Note: the PDK is modified. The flow below ran on IHP SG13G2 with a modified .lib file, in which the cells' delays, pin capacitances and power were randomly rescaled. The results are therefore not those of the original IHP SG13G2. The other PDK files (.lef, .gds, wire RC) are unchanged.

==> config.mk <==
export PLATFORM = ihp-sg13g2
export DESIGN_NAME = card_selector_flat
export DESIGN_NICKNAME = d
export VERILOG_FILES = /design/src/rtl/memory_pkg.sv /design/src/rtl/card_selector_if.sv /design/src/rtl/button_conditioner.sv /design/src/rtl/card_selector.sv /design/src/flat_wrapper.sv
export SDC_FILE = /design/constraint.sdc
export NUM_CORES = 1
export LEC_CHECK = 0
export BUFFER_PORTS_ARGS = -buffer_cell sg13g2_buf_1
export CAP_MARGIN = 20
export CORE_ASPECT_RATIO = 1.75
export CORE_MARGIN = 20
export CORE_UTILIZATION = 45
export DETAILED_ROUTE_END_ITERATION = 12
export LIB_FILES = /design/modified/sg13g2_stdcell_typ_1p20V_25C.lib
export PLACE_DENSITY_LB_ADDON = 0.05
export SYNTH_ARGS = -nofsm -noshare
export SYNTH_HDL_FRONTEND = slang
export SYNTH_SLANG_ARGS = --single-unit
==> constraint.sdc <==
create_clock -name clk -period 4.6 [get_ports clk]
set_input_delay 0.23 -clock clk [delete_from_list [all_inputs] [get_ports clk]]
set_output_delay 0.23 -clock clk [all_outputs]
set_load 0.02 [all_outputs]
==> src/rtl/memory_pkg.sv <==
// Shared memory-game types: board geometry, card-array typedef and pick-state enum.
// Also hosts the nearest-unmatched search used when CURSOR_SKIP_MATCHED_EN is defined.
package memory_pkg;

  localparam int unsigned N_CARDS     = 16;
  localparam int unsigned CARD_W      = 5;
  localparam int unsigned MATCHED_BIT = CARD_W - 1;
  localparam int unsigned IDX_W       = $clog2(N_CARDS);

  typedef logic [IDX_W-1:0]                  idx_t;
  typedef logic [CARD_W-1:0]                 card_t;
  typedef logic [0:N_CARDS-1][CARD_W-1:0]    card_arr_t;

  typedef enum logic [1:0] {
    SEL_IDLE = 2'd0,
    SEL_ONE  = 2'd1,
    SEL_TWO  = 2'd2
  } sel_state_t;

  // Walks at most N_CARDS-1 positions away from cur; returns cur if every other card is matched.
  function automatic idx_t next_unmatched(idx_t cur, logic fwd, card_arr_t arr);
    idx_t res;
    idx_t p;
    logic found;
    res   = cur;
    found = 1'b0;
    for (int unsigned k = 1; k < N_CARDS; k++) begin
      p = fwd ? idx_t'((32'(cur) + k) % N_CARDS)
              : idx_t'((32'(cur) + N_CARDS - k) % N_CARDS);
      if (!found && !arr[p][MATCHED_BIT]) begin
        res   = p;
        found = 1'b1;
      end
    end
    return res;
  endfunction

endpackage

==> src/rtl/card_selector_if.sv <==
// Link between the card selector and the game FSM / video generator.
interface card_selector_if;
  import memory_pkg::*;

  logic      enable;
  logic      clear;
  card_arr_t arr_cartas;
  idx_t      cursor;
  logic [1:0] cartas_sw;
  logic      se_eligio_carta;
  idx_t      first_idx;
  idx_t      second_idx;

  modport slave (
    input  enable, clear, arr_cartas,
    output cursor, cartas_sw, se_eligio_carta, first_idx, second_idx
  );

  modport master (
    output enable, clear, arr_cartas,
    input  cursor, cartas_sw, se_eligio_carta, first_idx, second_idx
  );
endinterface

==> src/rtl/button_conditioner.sv <==
// Pushbutton front end: 2-flop synchronizer, consecutive-sample debouncer and a
// one-cycle pulse on each rising edge of the debounced level.
module button_conditioner #(
  parameter int unsigned DEB_CYCLES = 500000
) (
  input  logic clk,
  input  logic rst,
  input  logic btn,
  output logic press
);

  localparam int unsigned CntW = $clog2(DEB_CYCLES + 1);

  logic            sync1_q, sync2_q;
  logic            level_q, level_dly_q;
  logic            press_q;
  logic [CntW-1:0] cnt_q;

  always_ff @(posedge clk or negedge rst) begin
    if (!rst) begin
      sync1_q     <= 1'b0;
      sync2_q     <= 1'b0;
      level_q     <= 1'b0;
      level_dly_q <= 1'b0;
      press_q     <= 1'b0;
      cnt_q       <= '0;
    end else begin
      sync1_q <= btn;
      sync2_q <= sync1_q;
      // Any sample agreeing with the current level restarts the stability run.
      if (sync2_q == level_q) begin
        cnt_q <= '0;
      end else if (cnt_q == CntW'(DEB_CYCLES - 1)) begin
        level_q <= sync2_q;
        cnt_q   <= '0;
      end else begin
        cnt_q <= cnt_q + 1'b1;
      end
      level_dly_q <= level_q;
      press_q     <= level_q & ~level_dly_q;
    end
  end

  assign press = press_q;

endmodule

==> src/rtl/card_selector.sv <==
// Player input stage: conditions Izq/Der/Sel, moves the board cursor and collects two picks.
// Optional CURSOR_SKIP_MATCHED_EN makes Izq/Der jump to the nearest unmatched card.
module card_selector
  import memory_pkg::*;
#(
  parameter int unsigned DEB_CYCLES = 500000
) (
  input  logic                  clk,
  input  logic                  rst,
  input  logic                  izq,
  input  logic                  der,
  input  logic                  sel,
  card_selector_if.slave        bus
);

  logic izq_p, der_p, sel_p;

  button_conditioner #(.DEB_CYCLES(DEB_CYCLES)) u_izq (
    .clk(clk), .rst(rst), .btn(izq), .press(izq_p)
  );
  button_conditioner #(.DEB_CYCLES(DEB_CYCLES)) u_der (
    .clk(clk), .rst(rst), .btn(der), .press(der_p)
  );
  button_conditioner #(.DEB_CYCLES(DEB_CYCLES)) u_sel (
    .clk(clk), .rst(rst), .btn(sel), .press(sel_p)
  );

  idx_t       cursor_q, cursor_d;
  idx_t       first_q, second_q;
  sel_state_t state_q;
  logic [1:0] sw_q;
  logic       pulse_q;
  logic       pick_ok;

  always_comb begin
    cursor_d = cursor_q;
    if (bus.enable && (izq_p ^ der_p)) begin
`ifdef CURSOR_SKIP_MATCHED_EN
      cursor_d = next_unmatched(cursor_q, der_p, bus.arr_cartas);
`else
      if (der_p) begin
        cursor_d = (cursor_q == idx_t'(N_CARDS - 1)) ? '0 : cursor_q + 1'b1;
      end else begin
        cursor_d = (cursor_q == '0) ? idx_t'(N_CARDS - 1) : cursor_q - 1'b1;
      end
`endif
    end
  end

  always_comb begin
    pick_ok = sel_p && bus.enable && (state_q != SEL_TWO) &&
              !bus.arr_cartas[cursor_q][MATCHED_BIT] &&
              !((state_q == SEL_ONE) && (cursor_q == first_q));
  end

  always_ff @(posedge clk or negedge rst) begin
    if (!rst) begin
      cursor_q <= '0;
      state_q  <= SEL_IDLE;
      sw_q     <= 2'd0;
      pulse_q  <= 1'b0;
      first_q  <= '0;
      second_q <= '0;
    end else begin
      cursor_q <= cursor_d;
      pulse_q  <= 1'b0;
      // clear beats a coincident pick; that pick is lost, not queued.
      if (bus.clear) begin
        state_q <= SEL_IDLE;
        sw_q    <= 2'd0;
      end else if (pick_ok) begin
        pulse_q <= 1'b1;
        if (state_q == SEL_IDLE) begin
          state_q <= SEL_ONE;
          sw_q    <= 2'd1;
          first_q <= cursor_q;
        end else begin
          state_q  <= SEL_TWO;
          sw_q     <= 2'd2;
          second_q <= cursor_q;
        end
      end
    end
  end

  assign bus.cursor          = cursor_q;
  assign bus.cartas_sw       = sw_q;
  assign bus.se_eligio_carta = pulse_q;
  assign bus.first_idx       = first_q;
  assign bus.second_idx      = second_q;

endmodule

==> src/flat_wrapper.sv <==
// flat-port wrapper written by rule: the top's interface ports become plain ports
module card_selector_flat import memory_pkg::*;
#(
  parameter int unsigned DEB_CYCLES = 500000
)
  (clk, rst, izq, der, sel, bus_enable, bus_clear, bus_arr_cartas, bus_cursor, bus_cartas_sw, bus_se_eligio_carta, bus_first_idx, bus_second_idx);
  card_selector_if bus_i ();
  input  logic clk;
  input  logic rst;
  input  logic izq;
  input  logic der;
  input  logic sel;
  input wire logic [$bits(bus_i.enable)-1:0] bus_enable;
  input wire logic [$bits(bus_i.clear)-1:0] bus_clear;
  input wire logic [$bits(bus_i.arr_cartas)-1:0] bus_arr_cartas;
  output wire logic [$bits(bus_i.cursor)-1:0] bus_cursor;
  output wire logic [$bits(bus_i.cartas_sw)-1:0] bus_cartas_sw;
  output wire logic [$bits(bus_i.se_eligio_carta)-1:0] bus_se_eligio_carta;
  output wire logic [$bits(bus_i.first_idx)-1:0] bus_first_idx;
  output wire logic [$bits(bus_i.second_idx)-1:0] bus_second_idx;
  assign bus_i.enable = bus_enable;
  assign bus_i.clear = bus_clear;
  assign bus_i.arr_cartas = bus_arr_cartas;
  assign bus_cursor = bus_i.cursor;
  assign bus_cartas_sw = bus_i.cartas_sw;
  assign bus_se_eligio_carta = bus_i.se_eligio_carta;
  assign bus_first_idx = bus_i.first_idx;
  assign bus_second_idx = bus_i.second_idx;
  card_selector #(.DEB_CYCLES(DEB_CYCLES)) u_core (.clk(clk), .rst(rst), .izq(izq), .der(der), .sel(sel), .bus(bus_i));
endmodule
==> ihp-sg13g2_excerpts/config.mk <==
# Some lines of ihp-sg13g2/config.mk
# A value set with ?= is a default, which the design's own settings replace.
export DONT_USE_CELLS += \
sg13g2_lgcp_1 \
sg13g2_sighold \
sg13g2_slgcp_1 \
sg13g2_dfrbp_2
export MIN_ROUTING_LAYER    ?= Metal2
export MAX_ROUTING_LAYER    ?= Metal5
==> ihp-sg13g2_excerpts/tech.lef <==
# Some lines of ihp-sg13g2/lef/sg13g2_tech.lef
LAYER Metal2
  TYPE ROUTING ;
  DIRECTION VERTICAL ;
  PITCH 0.48 ;
  WIDTH 0.20 ;
END Metal2
LAYER Metal3
  TYPE ROUTING ;
  DIRECTION HORIZONTAL ;
  PITCH 0.42 ;
  WIDTH 0.20 ;
END Metal3
LAYER Metal4
  TYPE ROUTING ;
  DIRECTION VERTICAL ;
  PITCH 0.48 ;
  WIDTH 0.20 ;
END Metal4
LAYER Metal5
  TYPE ROUTING ;
  DIRECTION HORIZONTAL ;
  PITCH 0.42 ;
  WIDTH 0.20 ;
END Metal5
# Some lines of ihp-sg13g2/lef/sg13g2_stdcell.lef
SITE CoreSite
  CLASS CORE ;
  SIZE 0.48 BY 3.78 ;
END CoreSite
==> ihp-sg13g2_excerpts/setRC.tcl <==
# Some lines of ihp-sg13g2/setRC.tcl
# kohm/um and pF/um, for estimates until the routed wires are extracted.
set_layer_rc -layer Metal2 -resistance 2.53519E-03 -capacitance 1.69121E-04
set_layer_rc -layer Metal3 -resistance 1.54329E-03 -capacitance 1.82832E-04
set_layer_rc -layer Metal4 -resistance 6.31424E-04 -capacitance 1.66454E-04
set_layer_rc -layer Metal5 -resistance 6.84051E-04 -capacitance 8.57431E-05
set_wire_rc -signal -resistance 2.07259E-03 -capacitance 1.73072E-04
set_wire_rc -clock -resistance 2.48603E-03 -capacitance 1.44812E-04
==> ihp-sg13g2_excerpts/modified/cells.lib <==
/* modified .lib: these are not the original PDK's values */
/* Excerpt of the modified library that the flow read. It holds, for a selection of cell families,
   the type with the most total area after synthesis of run 1. Some cells of the worst setup path
   after synthesis of run 1 are included. Delay tables are given for some arcs of that path, cut to
   the rows and columns near its slews and loads. The other tables are samples, cut to their first
   index points. Other cells, attributes and tables are omitted. */
/* /design/modified/sg13g2_stdcell_typ_1p20V_25C.lib (modified) */
library (sg13g2_stdcell_typ_1p20V_25C) {
  delay_model : table_lookup;
  capacitive_load_unit (1,pf);
  leakage_power_unit : "1pW";
  time_unit : "1ns";
  voltage_unit : "1V";
  nom_voltage : 1.2;
  power_lut_template (POWER_7x7ds1) {
    variable_1 : input_transition_time;
    variable_2 : total_output_net_capacitance;
  }
  lu_table_template (TIMING_DELAY_7x7ds1) {
    variable_1 : input_net_transition;
    variable_2 : total_output_net_capacitance;
  }
  power_lut_template (passive_POWER_7x1ds1) {
    variable_1 : input_transition_time;
  }
  cell (sg13g2_a21oi_2) {
    area : 14.5152;
    cell_leakage_power : 496.813;
    pin (Y) {
      direction : "output";
      function : "!((A1*A2)+B1)";
      max_capacitance : 0.6;
      timing () {
        related_pin : "A2";
        timing_sense : negative_unate;
        timing_type : combinational;
        cell_rise (TIMING_DELAY_7x7ds1) {
          index_1 ("0.0186, 0.0966, 0.174");
          index_2 ("0.001, 0.0468");
          values ( \
            "0.055075, 0.200581", \
            "0.0848325, 0.236364", \
            "0.102098, 0.266426" \
          );
        }
      }
    }
    pin (A1) {
      direction : "input";
      capacitance : 0.005348;
      rise_capacitance : 0.00529746;
      fall_capacitance : 0.00539852;
    }
    pin (A2) {
      direction : "input";
      capacitance : 0.00559386;
      rise_capacitance : 0.00567765;
      fall_capacitance : 0.00551006;
    }
    pin (B1) {
      direction : "input";
      capacitance : 0.0051889;
      rise_capacitance : 0.00531912;
      fall_capacitance : 0.00505868;
    }
  }
  cell (sg13g2_and4_1) {
    area : 14.5152;
    cell_leakage_power : 364.582;
    pin (X) {
      direction : "output";
      function : "(A*B*C*D)";
      max_capacitance : 0.3;
      timing () {
        related_pin : "A";
        timing_sense : positive_unate;
        timing_type : combinational;
        cell_rise (TIMING_DELAY_7x7ds1) {
          index_1 ("0.0186, 0.0966");
          index_2 ("0.001, 0.0234, 0.039");
          values ( \
            "0.157021, 0.271377, 0.334261", \
            "0.198527, 0.31383, 0.376602" \
          );
        }
      }
    }
    pin (A) {
      direction : "input";
      capacitance : 0.0021091;
      rise_capacitance : 0.0020972;
      fall_capacitance : 0.00212099;
    }
    pin (B) {
      direction : "input";
      capacitance : 0.00222125;
      rise_capacitance : 0.00225193;
      fall_capacitance : 0.00219057;
    }
    pin (C) {
      direction : "input";
      capacitance : 0.00221716;
      rise_capacitance : 0.00225612;
      fall_capacitance : 0.00217819;
    }
    pin (D) {
      direction : "input";
      capacitance : 0.00222424;
      rise_capacitance : 0.00227161;
      fall_capacitance : 0.00217687;
    }
  }
  cell (sg13g2_buf_16) {
    area : 45.36;
    cell_leakage_power : 2382.87;
    pin (X) {
      direction : "output";
      function : "A";
      max_capacitance : 4.8;
      timing () {
        related_pin : "A";
        timing_sense : positive_unate;
        timing_type : combinational;
        cell_rise (TIMING_DELAY_7x7ds1) {
          index_1 ("0.174, 0.3294");
          index_2 ("0.001, 0.3744");
          values ( \
            "0.156975, 0.259627", \
            "0.204198, 0.312511" \
          );
        }
      }
    }
    pin (A) {
      direction : "input";
      capacitance : 0.0168794;
      rise_capacitance : 0.0171624;
      fall_capacitance : 0.0165964;
    }
  }
  cell (sg13g2_dfrbpq_1) {
    area : 48.9888;
    cell_leakage_power : 944.455;
    pin (Q) {
      direction : "output";
      function : "IQ";
      max_capacitance : 0.3;
      timing () {
        related_pin : "CLK";
        timing_sense : non_unate;
        timing_type : rising_edge;
        cell_rise (TIMING_DELAY_7x7ds1) {
          index_1 ("0.0186, 0.0966");
          index_2 ("0.039, 0.0648, 0.108");
          values ( \
            "0.301954, 0.383886, 0.520164", \
            "0.345573, 0.427096, 0.563464" \
          );
        }
      }
    }
    pin (CLK) {
      direction : "input";
      capacitance : 0.00315744;
      rise_capacitance : 0.00338506;
      fall_capacitance : 0.00289187;
      internal_power () {
        rise_power (passive_POWER_7x1ds1) {
          index_1 ("0.0186, 0.0966, 0.174");
          values ( \
            "0.00574434, 0.00554346, 0.00555719" \
          );
        }
      }
    }
    pin (D) {
      direction : "input";
      capacitance : 0.00161837;
      rise_capacitance : 0.00160686;
      fall_capacitance : 0.00162988;
    }
    pin (RESET_B) {
      direction : "input";
      capacitance : 0.00579879;
      rise_capacitance : 0.00581011;
      fall_capacitance : 0.00578935;
    }
    ff (IQ,IQN) {
      clear : "RESET_B'";
      clocked_on : "CLK";
      next_state : "D";
    }
  }
  cell (sg13g2_inv_1) {
    area : 5.4432;
    cell_leakage_power : 121.596;
    pin (Y) {
      direction : "output";
      function : "!(A)";
      max_capacitance : 0.3;
      timing () {
        related_pin : "A";
        timing_sense : negative_unate;
        timing_type : combinational;
        cell_rise (TIMING_DELAY_7x7ds1) {
          index_1 ("0.0186, 0.0966, 0.174");
          index_2 ("0.001, 0.0234");
          values ( \
            "0.0162461, 0.0670686", \
            "0.0314684, 0.100629", \
            "0.0390728, 0.127214" \
          );
        }
      }
    }
    pin (A) {
      direction : "input";
      capacitance : 0.00346961;
      rise_capacitance : 0.00353223;
      fall_capacitance : 0.00340701;
    }
  }
  cell (sg13g2_mux2_1) {
    area : 18.144;
    cell_leakage_power : 532.092;
    pin (X) {
      direction : "output";
      function : "(!S*A0)+(S*A1)";
      max_capacitance : 0.3;
    }
    pin (A0) {
      direction : "input";
      capacitance : 0.00239127;
      rise_capacitance : 0.00242779;
      fall_capacitance : 0.00235475;
    }
    pin (A1) {
      direction : "input";
      capacitance : 0.00248076;
      rise_capacitance : 0.00251713;
      fall_capacitance : 0.0024444;
    }
    pin (S) {
      direction : "input";
      capacitance : 0.00434327;
      rise_capacitance : 0.00438307;
      fall_capacitance : 0.00430347;
    }
  }
  cell (sg13g2_mux4_1) {
    area : 38.1024;
    pin (X) {
      direction : "output";
      function : "(A0*(!S0*!S1))+(A1*(S0*!S1))+(A2*(!S0*S1))+(A3*(S0*S1))";
      max_capacitance : 0.3;
      timing () {
        related_pin : "A1";
        timing_sense : positive_unate;
        timing_type : combinational;
        cell_fall (TIMING_DELAY_7x7ds1) {
          index_1 ("0.0186, 0.0966, 0.174");
          index_2 ("0.001, 0.0234");
          values ( \
            "0.215173, 0.320958", \
            "0.255807, 0.361682", \
            "0.2882, 0.394853" \
          );
        }
      }
    }
    pin (A0) {
      direction : "input";
      capacitance : 0.00239286;
      rise_capacitance : 0.00243026;
      fall_capacitance : 0.00235547;
    }
    pin (A1) {
      direction : "input";
      capacitance : 0.00237338;
      rise_capacitance : 0.00240847;
      fall_capacitance : 0.00233829;
    }
    pin (A2) {
      direction : "input";
      capacitance : 0.0023917;
      rise_capacitance : 0.00242761;
      fall_capacitance : 0.0023558;
    }
    pin (A3) {
      direction : "input";
      capacitance : 0.00244482;
      rise_capacitance : 0.00247972;
      fall_capacitance : 0.00240991;
    }
    pin (S0) {
      direction : "input";
      capacitance : 0.00709395;
      rise_capacitance : 0.00845437;
      fall_capacitance : 0.00573353;
    }
    pin (S1) {
      direction : "input";
      capacitance : 0.00431552;
      rise_capacitance : 0.00436304;
      fall_capacitance : 0.00426801;
    }
  }
  cell (sg13g2_nand3_1) {
    area : 9.072;
    cell_leakage_power : 147.342;
    pin (Y) {
      direction : "output";
      function : "!(A*B*C)";
      max_capacitance : 0.3;
    }
    pin (A) {
      direction : "input";
      capacitance : 0.00279338;
      rise_capacitance : 0.00282827;
      fall_capacitance : 0.00275849;
    }
    pin (B) {
      direction : "input";
      capacitance : 0.00291921;
      rise_capacitance : 0.00302146;
      fall_capacitance : 0.00281695;
    }
    pin (C) {
      direction : "input";
      capacitance : 0.00288979;
      rise_capacitance : 0.00300724;
      fall_capacitance : 0.00277235;
    }
  }
  cell (sg13g2_nand4_1) {
    area : 10.8864;
    pin (Y) {
      direction : "output";
      function : "!(A*B*C*D)";
      max_capacitance : 0.3;
      timing () {
        related_pin : "B";
        timing_sense : negative_unate;
        timing_type : combinational;
        cell_fall (TIMING_DELAY_7x7ds1) {
          index_1 ("0.0186, 0.0966, 0.174");
          index_2 ("0.001, 0.0234");
          values ( \
            "0.0819067, 0.286578", \
            "0.11167, 0.323409", \
            "0.132866, 0.358334" \
          );
        }
      }
    }
    pin (A) {
      direction : "input";
      capacitance : 0.0027849;
      rise_capacitance : 0.0028154;
      fall_capacitance : 0.00275439;
    }
    pin (B) {
      direction : "input";
      capacitance : 0.00292003;
      rise_capacitance : 0.00301377;
      fall_capacitance : 0.00282628;
    }
    pin (C) {
      direction : "input";
      capacitance : 0.0029382;
      rise_capacitance : 0.00304427;
      fall_capacitance : 0.00283213;
    }
    pin (D) {
      direction : "input";
      capacitance : 0.00290936;
      rise_capacitance : 0.00302763;
      fall_capacitance : 0.0027911;
    }
  }
  cell (sg13g2_nor2_1) {
    area : 7.2576;
    cell_leakage_power : 160.042;
    pin (Y) {
      direction : "output";
      function : "!(A+B)";
      max_capacitance : 0.3;
      timing () {
        related_pin : "A";
        timing_sense : negative_unate;
        timing_type : combinational;
        cell_rise (TIMING_DELAY_7x7ds1) {
          index_1 ("0.0186, 0.0966");
          index_2 ("0.001, 0.0234, 0.039");
          values ( \
            "0.0616634, 0.254188, 0.386163", \
            "0.0964476, 0.299939, 0.432358" \
          );
        }
      }
      internal_power () {
        related_pin : "B";
        rise_power (POWER_7x7ds1) {
          index_1 ("0.0186, 0.0966");
          index_2 ("0.001, 0.0234");
          values ( \
            "0.00165321, 0.00196243", \
            "0.00159147, 0.00177497" \
          );
        }
      }
    }
    pin (A) {
      direction : "input";
      capacitance : 0.00294946;
      rise_capacitance : 0.00292181;
      fall_capacitance : 0.0029771;
    }
    pin (B) {
      direction : "input";
      capacitance : 0.00283149;
      rise_capacitance : 0.00290299;
      fall_capacitance : 0.00275998;
    }
  }
  cell (sg13g2_o21ai_1) {
    area : 9.072;
    cell_leakage_power : 301.403;
    pin (Y) {
      direction : "output";
      function : "!((A1+A2)*B1)";
      max_capacitance : 0.3;
      timing () {
        related_pin : "A1";
        timing_sense : negative_unate;
        timing_type : combinational;
        cell_rise (TIMING_DELAY_7x7ds1) {
          index_1 ("0.0186, 0.0966, 0.174");
          index_2 ("0.001, 0.0234, 0.039");
          values ( \
            "0.0614942, 0.205737, 0.304505", \
            "0.0877204, 0.235549, 0.334578", \
            "0.104773, 0.261064, 0.360455" \
          );
        }
      }
    }
    pin (A1) {
      direction : "input";
      capacitance : 0.00377614;
      rise_capacitance : 0.00387988;
      fall_capacitance : 0.00367239;
    }
    pin (A2) {
      direction : "input";
      capacitance : 0.00374147;
      rise_capacitance : 0.00395084;
      fall_capacitance : 0.0035321;
    }
    pin (B1) {
      direction : "input";
      capacitance : 0.00359479;
      rise_capacitance : 0.00369557;
      fall_capacitance : 0.003494;
    }
  }
  cell (sg13g2_or2_1) {
    area : 9.072;
    cell_leakage_power : 204.513;
    pin (X) {
      direction : "output";
      function : "(A+B)";
      max_capacitance : 0.3;
      timing () {
        related_pin : "A";
        timing_sense : positive_unate;
        timing_type : combinational;
        cell_rise (TIMING_DELAY_7x7ds1) {
          index_1 ("0.0186, 0.0966, 0.174");
          index_2 ("0.001, 0.0234");
          values ( \
            "0.0822954, 0.178618", \
            "0.136554, 0.233641", \
            "0.171546, 0.269901" \
          );
        }
      }
    }
    pin (A) {
      direction : "input";
      capacitance : 0.0025675;
      rise_capacitance : 0.00255767;
      fall_capacitance : 0.00257732;
    }
    pin (B) {
      direction : "input";
      capacitance : 0.002389;
      rise_capacitance : 0.00244292;
      fall_capacitance : 0.00233508;
    }
  }
  cell (sg13g2_xnor2_1) {
    area : 14.5152;
    cell_leakage_power : 247.354;
    pin (Y) {
      direction : "output";
      function : "!(A^B)";
      max_capacitance : 0.3;
      timing () {
        related_pin : "A";
        timing_sense : non_unate;
        timing_type : combinational;
        cell_rise (TIMING_DELAY_7x7ds1) {
          index_1 ("0.0186, 0.0966");
          index_2 ("0.001, 0.0234, 0.039");
          values ( \
            "0.0750666, 0.257253, 0.381359", \
            "0.113074, 0.301645, 0.426253" \
          );
        }
      }
      internal_power () {
        related_pin : "B";
        rise_power (POWER_7x7ds1) {
          index_1 ("0.0186, 0.0966");
          index_2 ("0.001, 0.0234");
          values ( \
            "0.00469325, 0.00467374", \
            "0.00449431, 0.00458732" \
          );
        }
      }
    }
    pin (A) {
      direction : "input";
      capacitance : 0.00618397;
      rise_capacitance : 0.00622048;
      fall_capacitance : 0.00614746;
    }
    pin (B) {
      direction : "input";
      capacitance : 0.00559714;
      rise_capacitance : 0.00562057;
      fall_capacitance : 0.00557371;
    }
  }
}
The following results are with the modified .lib, not the original.
Yosys cells after proc, flatten, opt, wreduce, memory -nomap -nowiden
Index checks and enable logic that the tools add are counted.
- register bits after elaboration: 87
- latch bits: 0
- bits in writable memories: 0
- memory bits (read-only): 0
- memories: 0
- add/sub/neg operators: 5
- $mul: 0
- div/mod/pow operators: 0
- order comparisons: 1
- equal/unequal tests: 10
- shift-type cells: 0
- mux-type cells: 17
- bitwise gates (word level): 13
- reductions and logical operators: 16
- operators by type and width (kind ; number):
    19-bit 2-to-1 mux ; 6
    19-bit by 1-bit adder with 19-bit output, second input constant ; 3
    19-bit equality test, second input constant ; 3
    5-bit binary-select mux with 4-bit select ; 1
    4-bit 2-to-1 mux ; 3
    5-bit 2-to-1 mux ; 2
    1-bit inverter ; 8
    1-bit logical AND ; 6
    2-bit 2-to-1 mux ; 3
    2-bit AND reduction ; 3
    3-bit AND reduction ; 2
    5-bit greater-or-equal comparator, second input constant ; 1
    4-bit inverter with 5-bit output ; 1
    4-bit by 1-bit adder with 4-bit output, second input constant ; 1
    4-bit equality test ; 1
    4-bit equality test, second input constant ; 1
    4-bit zero test ; 1
    4-bit by 1-bit subtractor with 4-bit output, second input constant ; 1
    1-bit AND ; 3
    1-bit equality test ; 3
    2-bit by 1-bit equality test with 1-bit output, second input constant ; 1
    1-bit zero test ; 2
    2-bit zero test ; 1
    1-bit 2-to-1 mux ; 2
    3 further kinds ; 3

Depth between registers and ports, before layout
Gate-level depths: netlist of run 1.
- depth after elaboration: 9
- gate-level depth with buffers: 7
- depth with buffers taken out: 5

By module
Synthesis of run 1 repeated with hierarchy kept, for this count alone.
- cell total of the unflattened synthesis: 402
- area, all modules: 7736.6 sq um
- modules (own cells, without submodules) (module ; instances ; cells each ; area each (sq um) ; seq. area each (sq um)):
    button_conditioner ; 3 ; 108 ; 2032.1 ; 1175.7
    card_selector ; 1 ; 78 ; 1640.2 ; 734.8

Worst setup path after synthesis of run 1
Ideal clock, no wire load.
- path kind: register -> register
- start point: register u_core.cursor_q[2], in the netlist u_core.bus.cursor[2]
- end point: register u_core.second_q[0], in the netlist u_core.bus.second_idx[0]
- library setup time: 0.140 ns
- data arrival time: 1.631 ns
- data required time: 4.460 ns
- slack: 2.830 ns
- cell stages (with the launch flop): 7
- path buffers: 1
- cells stage by stage: dfrbpq_1 > buf_16 > mux2_1 > mux4_1 > a21oi_2 > nand4_1 > mux2_1
- cells in the longest elaborated chain, start to end: 8
- elaborated cells between the ends (all ways): 11
- classes of those cells: eq/ne: 1; mux: 3; bitwise: 1; reduce/logical: 6
- RTL lines (item ; line ; text):
    start, declared ; card_selector.sv:28 ; idx_t cursor_q, cursor_d;
    start signal, assigned ; card_selector.sv:65 ; cursor_q <= cursor_d;
    4-bit inverter with 5-bit output (not written as such) ; card_selector.sv:52 ; !bus.arr_cartas[cursor_q][MATCHED_BIT] &&
    5-bit binary-select mux with 4-bit select ; card_selector.sv:52 ;
    5-bit 2-to-1 mux (not written as such) (2 in series) ; card_selector.sv:52 ;
    1-bit zero test ; card_selector.sv:52 ;
    1-bit logical AND ; card_selector.sv:51 ; pick_ok = sel_p && bus.enable && (state_q != SEL_TWO) &&
    1-bit logical AND * ; card_selector.sv:52 ;
    3-bit AND reduction (no source line) * ; - ;
    end signal, assigned ; card_selector.sv:80 ; second_q <= cursor_q;
    end, declared ; card_selector.sv:29 ; idx_t first_q, second_q;
Every way passes the cells marked *; elsewhere a longest branch is shown, timed or not. The select of a mux whose other input is x is not followed.
A chain may end at the register's enable or synchronous reset.

Worst setup path after layout of run 1
- start point: register u_core.cursor_q[2], in the netlist u_core.bus.cursor[2]
- end point: register u_core.second_q[3], in the netlist u_core.bus.second_idx[3]
Same word-level chain as after synthesis.

The excerpt's cells in the synthesized netlist of run 1
- instances and area (cell ; number ; area of all instances (sq um)):
    dfrbpq_1 ; 87 ; 4262.0
    xnor2_1 ; 35 ; 508.0
    nor2_1 ; 63 ; 457.2
    mux2_1 ; 17 ; 308.4
    nand3_1 ; 20 ; 181.4
    nand4_1 ; 13 ; 141.5
    and4_1 ; 9 ; 130.6
    buf_16 ; 2 ; 90.7
    mux4_1 ; 2 ; 76.2
    inv_1 ; 9 ; 49.0
    o21ai_1 ; 5 ; 45.4
    or2_1 ; 4 ; 36.3
    a21oi_2 ; 1 ; 14.5
    other types (16) ; 110 ; 1195.7
    all cells ; 377 ; 7497.1

Slew, load and delay along the worst setup path after synthesis of run 1
Ideal clock, no wire load.
- path kind: register -> register
- launch clock arrival: 0.0000 ns
- arcs (cell ; timing arc ; edges ; slew at the input (ns) ; load (pF) ; cell delay (ns) ; arrival at the output (ns)):
    dfrbpq_1 ; CLK->Q ; rise->rise ; 0.0000 ; 0.0503 ; 0.3274 ; 0.3274
    buf_16 ; A->X ; rise->rise ; 0.2404 ; 0.0438 ; 0.1892 ; 0.5166
    mux2_1 ; S->X ; rise->fall ; 0.0466 ; 0.0023 ; 0.2056 ; 0.7222
    mux4_1 ; A1->X ; fall->fall ; 0.0438 ; 0.0083 ; 0.2626 ; 0.9848
    a21oi_2 ; A2->Y ; fall->rise ; 0.0727 ; 0.0079 ; 0.0984 ; 1.0832
    nand4_1 ; B->Y ; rise->fall ; 0.0715 ; 0.0207 ; 0.2864 ; 1.3696
    mux2_1 ; S->X ; fall->rise ; 0.3056 ; 0.0016 ; 0.2611 ; 1.6307
- data arrival time: 1.6307 ns
- data required time: 4.4603 ns
- slack: 2.8296 ns

The following results are with the modified .lib, not the original.
==> results of run 1 <==
## state kept, by name, indices dropped and copies added (netlist names), 2 cells and up
name and count:
u_core.bus.first_idx 4, u_core.u_der.cnt_q 19, u_core.u_izq.cnt_q 19, u_core.bus.second_idx 4
u_core.state_q 2, u_core.bus.cursor 4, u_core.u_sel.cnt_q 19
## layout by cell type, fill, tap and decap left out
| master | count |
|---|---|
| dfrbpq_1 | 87 |
| nor2_1 | 63 |
| buf_1 | 58 |
| xnor2_1 | 35 |
| xor2_1 | 29 |
| nand2_1 | 21 |
| nand3_1 | 20 |
| inv_1 | 18 |
| mux2_1 | 17 |
| buf_16 | 16 |
| nor3_1 | 15 |
| nand4_1 | 13 |
| and4_1 | 9 |
| nor2b_1 | 7 |
| and2_1 | 6 |
| nand2b_1 | 6 |
| nor4_1 | 5 |
| o21ai_1 | 5 |
| or2_1 | 4 |
| mux2_2 | 4 |
| dlygate4sd3_1 | 3 |
| or4_1 | 2 |
| and3_1 | 2 |
| mux4_1 | 2 |
| nor4_2 | 1 |
| and3_2 | 1 |
| a21oi_2 | 1 |
| a21oi_1 | 1 |
| buf_8 | 1 |
## final cells by class
cell class	count	share of cell area
Inverter	9	0.00570
Timing Repair Buffer	61	0.0547
Clock buffer	17	0.0872
Multi-Input combinational cell	269	0.351
Clock inverter	9	0.00570
Sequential cell	87	0.496
## worst max path at each step
stage / slack, ns / cells after the start / end / start
6_report: 2.50 / 6 / u_core.bus.second_idx[3]$_DFFE_PN0P_ / u_core.bus.cursor[2]$_DFFE_PN0P_
3_5_place_dp: 2.47 / 6 / u_core.bus.second_idx[3]$_DFFE_PN0P_ / u_core.bus.cursor[2]$_DFFE_PN0P_
2_1_floorplan: 2.83 / 6 / u_core.bus.second_idx[0]$_DFFE_PN0P_ / u_core.bus.cursor[2]$_DFFE_PN0P_
4_1_cts: 2.46 / 6 / u_core.bus.second_idx[3]$_DFFE_PN0P_ / u_core.bus.cursor[2]$_DFFE_PN0P_
5_1_grt: 2.34 / 6 / u_core.bus.second_idx[3]$_DFFE_PN0P_ / u_core.bus.cursor[2]$_DFFE_PN0P_
3_3_place_gp: 2.53 / 6 / u_core.bus.second_idx[1]$_DFFE_PN0P_ / u_core.bus.cursor[2]$_DFFE_PN0P_
## cells by family after synthesis
family                 share of synthesized area
AND/OR/NAND/NOR                            0.207
flip-flops                                 0.568
XOR/XNOR                                   0.124
multiplexers                              0.0620
buffers and inverters                     0.0295
AO/OA/AOI/OAI                            0.00920
## worst max-delay path, delay by kind of cell, from the launching register on
kind / cells / cell delay, ns
buffers and inverters: 1 / 0.31
muxes: 3 / 0.84
DFF: 1 / 0.30
and+or+nand+nor: 2 / 0.51
## power groups by stage
| stage | registers (uW) | logic (uW) | clock network (uW) |
|---|---|---|---|
| floorplan | 545 | 10.6 | 0 |
| global placement | 546 | 28.5 | 0 |
| detailed placement | 546 | 29.2 | 0 |
| CTS | 539 | 30.6 | 620 |
| global route | 540 | 33.8 | 648 |
| finish | 539 | 29.5 | 601 |
## stage by stage
| stage | utilization | total power (uW) |
|---|---|---|
| 2_1_floorplan | - | 556 |
| 3_3_place_gp | 0.480 | 575 |
| 3_5_place_dp | 0.480 | 576 |
| 4_1_cts | 0.533 | 1190 |
| 5_1_grt | 0.533 | 1220 |
| 6_report | 0.533 | 1170 |
## routing by layer
layer   part of all wire  up-vias
Metal1                 -     1493
Metal2              0.61     1124
Metal3              0.38       21
Metal4             0.012        0
Metal5                 0        -
==> metrics.md, run 1 <==
| Metric | Value |
|---|---|
| Cells after DPL | 423 |
| Pwr Density | around 140 nW/um2 |
| Worst slew margin | 0.822 |
| Metal4 Use GR | 0 |
| Net Sw Frac | 0.230 |
| Post_cts resized | 0 |
| Via density per instance | 5.84 |
| DRT antenna net count | 0 |
| Dominant synthesized flop cell | dfrbpq_1 |
| Reg2reg path depth | 6 |
| FP Rows | 44 |
| Count leader, synth | dfrbpq_1 |
| Reg clk slew, reported paths | 0.04 ns |
| Commonest cells post-synth | dfrbpq_1 (87), nor2_1 (63), xnor2_1 (35) |
| Hold WC Path Type | input pin to register |
| CP dominant cell by count | mux2_1 |
| Metal2 global-route usage | 0.150 |
| FILL cells | around 890 |
| HPWL Detailed | 7750 um |
| Antenna violations before repair | 0 |
| Post-route DRC | 0 |
| FF-to-FF setup slack | about 2.5 ns |
| Area grow syn2layout | 14.6% |
| Tap Cells | 0 |
| Worst-skew pair later-pin latency | 0.41 ns |
| Combinational power share | 0.025 |
| Worst setup path class | register to register |
| Die H | 211 um |
| Final period util | 0.457 |
| Metal2 wire length | ~6300 um |
| Hold EP | u_core.state_q[1]$_DFFE_PN0P_ |
| IO Count | approximately 100 |
| RSZ-0062 raised after global routing | false |
| Wire length on Metal4 | about 120 um |
| Hold_ws | approximately 0.11 ns |
| Initial Util | 0.465 |
| Net count after synthesis | 464 |
| Max incr delay on CP | roughly 0.40 ns |
| Final Setup Violations | 0 |
| Hold path depth | 3 |
| IO Port Bufs | 37 |
| Count of cell types in the netlist | 29 |
| Share of cells above drive strength 1 | 0.0531 |
| CTS tree | done |
| Final Max Tran Viols | 0 |
| Fin area | 8590 um2 |
| Final hold violation count | 0 |
| Register bit count reported by yosys | 87 |
| H-tree levels | 4 |
| First-pass GRT wire length | between 15000 and 20000 um |
| Area of the multi-input gates | 3010 um2 |
| Antenna cells | 0 |
| Horiz. Die Dim | 138 um |
| Area occupied by registers | between 4000 and 5000 um2 |
| P_sw | 269 uW |
| # nets final | between 500 and 600 |
| Grt peak-use layer | Metal2 |
| Sequential area share after synthesis | 0.568 |
| Pleak | 0.665 uW |
| RR Endpoint | u_core.bus.second_idx[3]$_DFFE_PN0P_ |
| Total track usage | 0.0532 |
| Worst slew pin tran | 0.447 ns |
| Final TNS setup | 0 ns |
| CP max FO | 8 |
| Pint | 899 uW |
| Length of routed Metal3 wiring | 3960 um |
| Failing checks | fanout limit |
| Top cells by area, synth | dfrbpq_1 (57%), xnor2_1 (6.8%), nor2_1 (6.1%) |
| Final WL | 10400 um |
| Max-cap check violation count | 0 |
| Synthesized instance count | 377 |
| Outcome | finished with violations |
| Non-Filler Instances | 452 |
| Synth top area share | 0.568 |
| Final clock skew | 0.00638 ns |
| Clk buf depth | 2 |
| Avg Cell Area, Syn | 19.9 um2 |
| Post-synth top area cell | dfrbpq_1 |
| WP data arrival | between 2 and 2.5 ns |
| Slowest cell on crit path | nand4_1 |
| Launch point of the worst reg-to-reg path | u_core.bus.cursor[2]$_DFFE_PN0P_ |
| Syn Std Cell Area | approximately 7500 um2 |
| Pre-CTS setup slack | 2.47 ns |
| Worst VDD drop | around 1.3 mV |
| Fin worst setup slack | 2.50 ns |
| Worst-path cell chain | buf_1 -> mux2_1 -> mux4_1 -> nand2b_1 -> nand4_1 -> mux2_1 |
| Fmax | 475 MHz |
| Sequential share of power | 0.461 |
| Final min period | 2.10 ns |
| Max-fanout violation count | 1 |
| Hold path startpoint | bus_clear |
| Largest net degree at the start of global routing | 17 |
| Metal3 global-route usage | 0.0728 |
| Clk pwr share | 0.514 |
| Post-DP Area | roughly 7700 um2 |
| Setup Buffers After CTS | 0 |
| Grt total ovfl | 0 |
| # clock sinks | 87 |
| Drt first pass iters | 4 |
| CTS Hold Bufs | 3 |
| Core area | 16100 um2 |
| Die area | 29000 um2 |
| YS warnings | 1 |
| Via Count | 2638 |
| Initial DRC count | 112 |
| Routability Congestion | 0.524 |
| CP endpoint kind | register |
| CP Data Required Time | just under 5 ns |
| Setup crit start kind | register |
| Clk root buf | buf_8 |
| Mean routed wirelength per cell | 23.0 um |
| Vias in the first global route | 2844 |
| CTS Buf Count | 17 |
Power figures use the tool's default switching activity.
==> inputs of run 2 (changes only) <==
==> constraint.sdc (replaced) <==
create_clock -name clk -period 2 [get_ports clk]
set_input_delay 0.1 -clock clk [delete_from_list [all_inputs] [get_ports clk]]
set_output_delay 0.1 -clock clk [all_outputs]
set_load 0.02 [all_outputs]
The following results are with the modified .lib, not the original.
==> run 2 against run 1 <==
Against the previous run:
- the flow still finishes with violations (fanout limit)
- clock-buffer cell count did not move
- hold slack got worse by 0.077 ns
- fmax rose by 16%
- register-to-register slack got worse by 2.3 ns
- cell count rose by 2.0%
- sequential power rose by 130%
- global-route usage rose by 0.097 points
- first-iteration DRC count did not move
- total power rose by 130%
- via count rose by 3.1%
- critical path type unchanged
- largest cell class unchanged
==> metrics.md, run 2 (same netlist as run 1, synthesis figures left out) <==
| Metric | Value |
|---|---|
| Initial DRC count | 112 (unchanged) |
| Antenna cells | 0 (unchanged) |
| Pwr Density | 310 nW/um2 (+130%) |
| Clk buf depth | 2 (unchanged) |
| Clk root buf | buf_8 |
| Leading registers by flop count | u_core.u_der.cnt_q (19), u_core.u_izq.cnt_q (19), u_core.u_sel.cnt_q (19) |
| Mean routed wirelength per cell | 22.9 um (-0.30%) |
| Routability Congestion | 0.525 (+0.25%) |
| Outcome | finished with violations |
| Max-fanout violation count | 1 (unchanged) |
| Antenna violations before repair | 0 (unchanged) |
| P_sw | 621 uW (+130%) |
| Most frequent cells in the layout | dfrbpq_1 (87), buf_1 (65), nor2_1 (63) |
| Worst slew pin tran | 0.470 ns (+0.0235 ns) |
| Pleak | 0.659 uW (-0.87%) |
| Worst setup path class | register to register |
| CTS Buf Count | 17 (unchanged) |
| CTS tree | done |
| Hold WC Path Type | input pin to register |
| Post-route DRC | 0 (unchanged) |
| Net Sw Frac | 0.231 (+0.000499) |
| Core area | 16100 um2 (unchanged) |
| Max-cap check violation count | 0 (unchanged) |
| Length of routed Metal3 wiring | 4080 um (+3.1%) |
| IO Count | 102 (unchanged) |
| Pint | 2070 uW (+130%) |
| Clk pwr share | 0.513 (about the same) |
| Sequential share of power | 0.461 (about the same) |
| Share of cells above drive strength 1 | 0.0542 (+0.00113) |
| Horiz. Die Dim | 138 um (unchanged) |
| Final Max Tran Viols | 0 (unchanged) |
| Die area | 29000 um2 (unchanged) |
| Top sig layer | Metal4 |
| Worst slew margin | 0.812 (-0.00938) |
| Tap Cells | 0 (unchanged) |
| Final period util | 0.906 (+0.448) |
| WP data arrival | 2.08 ns (-0.29 ns) |
| DRT antenna net count | 0 (unchanged) |
| Largest net degree at the start of global routing | 17 (unchanged) |
| Post-layout util | 0.538 (+0.00563) |
| H-tree levels | 4 (unchanged) |
| Initial Util | 0.465 (unchanged) |
| CP endpoint kind | register |
| Final Setup Violations | 0 (unchanged) |
| Reg clk slew, reported paths | 0.04 ns (about the same) |
| Area grow syn2layout | 15.8% |
| Via density per instance | 5.90 (+1.1%) |
| # clock sinks | 87 (unchanged) |
| First-pass GRT wire length | 17700 um (+1.8%) |
| CP Data Required Time | 2.26 ns (-2.61 ns) |
| Drt first pass iters | 5 (+1) |
| Vias in the first global route | 2891 (+1.7%) |
| Final clock skew | 0.00474 ns (-0.00165 ns) |
| Final hold violation count | 0 (unchanged) |
| Failing checks | fanout limit |
| Commonest non-fill, non-tap cell in the layout | dfrbpq_1 |
| Setup crit start kind | register |
| Final TNS setup | 0 ns (unchanged) |
| CP max FO | 8 (unchanged) |
| Final min period | 1.81 ns (-0.293 ns) |
| Wire length on Metal4 | 145 um (+21%) |
| Metal2 wire length | 6350 um (+0.41%) |
| Combinational power share | 0.026 (about the same) |
| FP Rows | 44 (unchanged) |
| HPWL Detailed | 7980 um (+3.0%) |
| Total track usage | 0.0542 (+0.000969) |
| # nets final | 541 (+1.7%) |
| RSZ-0062 raised after global routing | false |
| Grt total ovfl | 0 (unchanged) |
| Final WL | 10600 um (+1.7%) |
| Worst-skew pair later-pin latency | 0.40 ns (about the same) |
| Die H | 211 um (unchanged) |
| IO Port Bufs | 37 (unchanged) |
| Worst VDD drop | 1.69 mV (+34%) |
| Fmax | 552 MHz (+16%) |
| Via Count | 2719 (+3.1%) |
## run 2: changes by cell type in the layout (fill, tap and decap cells not counted)
| cell | before | now |
|---|---|---|
| dlygate4sd3_1 | 3 | 4 |
| buf_8 | 1 | 2 |
| buf_1 | 58 | 65 |
## run 2: what timing repair did
action,in CTS,in global routing
endpoints found under the setup margin,0,2
gates resized for setup,0,1
hold buffers,4,0
setup buffers,0,0
hold endpoints to repair,5,0
## run 2: area by class of cell
cell class              count  area, um2
clock buffers              17        749
clock inverters             9       49.0
fillers                   886       7440
inverters                   9       49.0
multi-input cells         269       3010
flip-flops and latches     87       4260
repair buffers             70        561
## run 2: worst paths after layout
kind | from | end | slack, ns | cells after the start
setup / recovery | u_core.bus.cursor[2]$_DFFE_PN0P_ | u_core.bus.second_idx[0]$_DFFE_PN0P_ | 0.19 | 7
hold / removal | bus_enable | u_core.bus.cursor[0]$_DFFE_PN0P_ | 0.03 | 3
min in group asynchronous | rst | u_core.u_izq.cnt_q[11]$_DFF_PN0_ | 0.27 | 2
setup reg to reg | u_core.bus.cursor[2]$_DFFE_PN0P_ | u_core.bus.second_idx[0]$_DFFE_PN0P_ | 0.19 | 7
max in group asynchronous | rst | u_core.bus.se_eligio_carta$_DFF_PN0_ | 1.26 | 3
hold reg to reg | u_core.u_izq.sync1_q$_DFF_PN0_ | u_core.u_izq.sync2_q$_DFF_PN0_ | 0.23 | 0
## run 2: routing by layer
| metal | vias to the layer above | track usage |
|---|---|---|
| Metal5 | - | 0 |
| Metal4 | 0 | 0 |
| Metal3 | 24 | 0.0762 |
| Metal2 | 1179 | 0.150 |
| Metal1 | 1516 | - |
## run 2: power groups by stage
stage	sequential, uW	clock, uW	combinational [uW]
3_5_place_dp	1260	0	68.2
2_1_floorplan	1250	0	24.2
5_1_grt	1240	1490	80.1
6_report	1240	1380	69.7
4_1_cts	1240	1420	72.1
3_3_place_gp	1260	0	67.1
## run 2: through the flow
stage,hold slack [ns],cells,instance area (um2),power [uW],setup slack [ns]
after floorplan,0.137,377,7500,1280,0.230
after global placement,0.208,431,7810,1320,0.177
after detailed placement,0.207,431,7810,1320,0.145
after CTS,0.0156,461,8670,2730,0.129
after global routing,0.0345,461,8680,2810,0.0494
final,0.0299,461,8680,2690,0.189
## run 2: worst max-delay path, stage by stage (launching register included)
cell and delay [ns]:
dfrbpq_1 0.32, buf_8 0.19, mux2_1 0.22, mux4_1 0.26, nand2b_1 0.11, nand4_1 0.15, buf_1 0.21, mux2_1 0.22
==> inputs of run 3 (changes only) <==
==> constraint.sdc (replaced) <==
create_clock -name clk -period 2 [get_ports clk]
set_input_delay 0.4 -clock clk [delete_from_list [all_inputs] [get_ports clk]]
set_output_delay 0.4 -clock clk [all_outputs]
set_load 0.02 [all_outputs]
The following results are with the modified .lib, not the original.
==> run 3 against run 2 <==
Against the previous run:
- the flow still finishes with violations (fanout limit)
- hold slack better by 0.059 ns
- setup slack worse by 0.056 ns
- total power increased by 0.23%
- register-to-register slack worse by 0.06 ns
- die area unchanged
- fmax shrank 3.0%
- critical path type unchanged
- critical endpoint is now u_core.bus.second_idx[2]$_DFFE_PN0P_
==> metrics.md, run 3 (same netlist as run 1, synthesis figures left out) <==
| Metric | Value |
|---|---|
| Worst-path cell chain | buf_4 -> mux2_1 -> mux4_1 -> nand2b_1 -> nand4_1 -> buf_1 -> mux2_1 |
| Worst-skew pair later-pin latency | 0.41 ns (about the same) |
| Pwr Total | 2700 uW (+0.23%) |
| Most frequent cells in the layout | dfrbpq_1 (87), nor2_1 (63), buf_1 (56) |
| Routability Congestion | 0.520 (-1.0%) |
| CP dominant cell by count | mux2_1 |
| Worst setup path class | register to register |
| Leading registers by flop count | u_core.u_der.cnt_q (19), u_core.u_izq.cnt_q (19), u_core.u_sel.cnt_q (19) |
| Hold_ws | 0.0894 ns (+0.0595 ns) |
| Share of cells above drive strength 1 | 0.0703 (+0.0161) |
| Final hold violation count | 0 (unchanged) |
| Reg clk slew, reported paths | 0.04 ns (about the same) |
| Max incr delay on CP | 0.31 ns (about the same) |
| FP Rows | 44 (unchanged) |
| Initial Util | 0.465 (unchanged) |
| Commonest non-fill, non-tap cell in the layout | dfrbpq_1 |
| Final Max Tran Viols | 0 (unchanged) |
| First-pass GRT wire length | 17400 um (-1.6%) |
| Worst VDD drop | 3.03 mV (+79%) |
| CTS tree | done |
| Drt first pass iters | 4 (-1) |
| CTS Hold Bufs | 0 (-4) |
| Clk root buf | buf_8 |
| Total track usage | 0.0540 (-0.000173) |
| Grt total ovfl | 0 (unchanged) |
| Fin area | 8640 um2 (-0.48%) |
| DRT antenna net count | 0 (unchanged) |
| Setup Buffers After CTS | 0 (unchanged) |
| CTS Buf Count | 17 (unchanged) |
| Setup crit start kind | register |
| Slowest cell on crit path | dfrbpq_1 |
| HPWL Detailed | 7860 um (-1.6%) |
| Failing checks | fanout limit |
| H-tree levels | 4 (unchanged) |
| CP max FO | 8 (unchanged) |
| Horiz. Die Dim | 138 um (unchanged) |
| Worst slew pin tran | 0.358 ns (-0.113 ns) |
| Final Setup Violations | 0 (unchanged) |
| Clk buf depth | 2 (unchanged) |
| Area grow syn2layout | 15.3% |
| Core area | 16100 um2 (unchanged) |
| Final min period | 1.87 ns (+0.0560 ns) |
| Final WL | 10600 um (+0.18%) |
| Mean routed wirelength per cell | 23.3 um (+1.5%) |
| Final TNS setup | 0 ns (unchanged) |
| Pwr Density | 312 nW/um2 (+0.72%) |
| Post-route DRC | 0 (unchanged) |
| Via Count | 2725 (+0.22%) |
| Metal2 wire length | 6410 um (+0.87%) |
| Vias in the first global route | 2860 (-1.1%) |
| Hold WC Path Type | input pin to register |
| Antenna cells | 0 (unchanged) |
| Largest net degree at the start of global routing | 17 (unchanged) |
| Fmax | 536 MHz (-3.0%) |
| Tap Cells | 0 (unchanged) |
| Pleak | 0.663 uW (+0.56%) |
| Top sig layer | Metal4 |
| Final period util | 0.934 (+0.0280) |
| RSZ-0062 raised after global routing | false |
| Via density per instance | 5.99 (+1.5%) |
| Initial DRC count | 94 (-16%) |
| Length of routed Metal3 wiring | 4170 um (+2.2%) |
| FILL cells | 890 (+0.45%) |
| Final clock skew | 0.00834 ns (+0.00361 ns) |
| IO Count | 102 (unchanged) |
| IO Port Bufs | 37 (unchanged) |
| Die H | 211 um (unchanged) |
| Worst slew margin | 0.857 (+0.0450) |
| Post_cts resized | 0 (unchanged) |
| # clock sinks | 87 (unchanged) |
| WP data arrival | 2.14 ns (+0.06 ns) |
| Wire length on Metal4 | 19 um (-87%) |
| Max-fanout violation count | 1 (unchanged) |
| Die area | 29000 um2 (unchanged) |
| Max-cap check violation count | 0 (unchanged) |
| CP Data Required Time | 2.27 ns (about the same) |
| CP endpoint kind | register |
| Post-DP Area | 7840 um2 (+0.42%) |
| Antenna violations before repair | 0 (unchanged) |
| # nets final | 535 (-1.1%) |
| Outcome | finished with violations |
[run 3: changes by cell type in the layout (fill, tap and decap cells not counted)]
cell / before / now
dlygate4sd3_1: 4 / 0
buf_8: 2 / 3
buf_4: 0 / 2
buf_1: 65 / 56
buf_2: 0 / 4
[run 3: report_power, final]
part | switching (uW) | internal (uW) | total, uW
combinational | 47.8 | 22.5 | 70.4
sequential | 11.9 | 1230 | 1240
clock | 567 | 819 | 1390
[run 3: metrics by stage]
step	utilization	std cells	worst slack, ns
after floorplan	-	377	0.230
after global placement	0.486	429	0.171
after detailed placement	0.486	429	0.161
after CTS	0.536	455	0.114
after global routing	0.536	455	0.000583
final	0.536	455	0.133
[run 3: layout make-up]
class / count / area [um2] / share of cell area
Clock inverter: 9 / 49.0 / 0.00567
Sequential cell: 87 / 4260 / 0.493
Inverter: 9 / 49.0 / 0.00567
Clock buffer: 17 / 749 / 0.0867
Timing Repair Buffer: 64 / 519 / 0.0600
Multi-Input combinational cell: 269 / 3010 / 0.349
[run 3: path summary, 6_finish.rpt]
kind	start	slack (ns)	to	cells past startpoint
setup reg to reg	u_core.bus.cursor[2]$_DFFE_PN0P_	0.13	u_core.bus.second_idx[2]$_DFFE_PN0P_	7
hold reg to reg	u_core.u_izq.sync1_q$_DFF_PN0_	0.23	u_core.u_izq.sync2_q$_DFF_PN0_	0
max in group asynchronous	rst	1.11	u_core.u_der.level_q$_DFFE_PN0P_	4
setup / recovery	u_core.bus.cursor[2]$_DFFE_PN0P_	0.13	u_core.bus.second_idx[2]$_DFFE_PN0P_	7
hold / removal	sel	0.09	u_core.u_sel.sync1_q$_DFF_PN0_	1
min in group asynchronous	rst	0.39	u_core.u_sel.cnt_q[4]$_DFF_PN0_	2
[run 3: worst max-delay path, delay by kind of cell (launching register included)]
family / cells / cell delay, ns
buffers and inverters: 2 / 0.45
flip-flops: 1 / 0.31
multiplexers: 3 / 0.74
AND/OR/NAND/NOR: 2 / 0.24
[run 3: metal layers]
metal	track usage	vias up
Metal1	-	1504
Metal2	0.151	1213
Metal3	0.0748	8
Metal4	0	0
Metal5	0	-
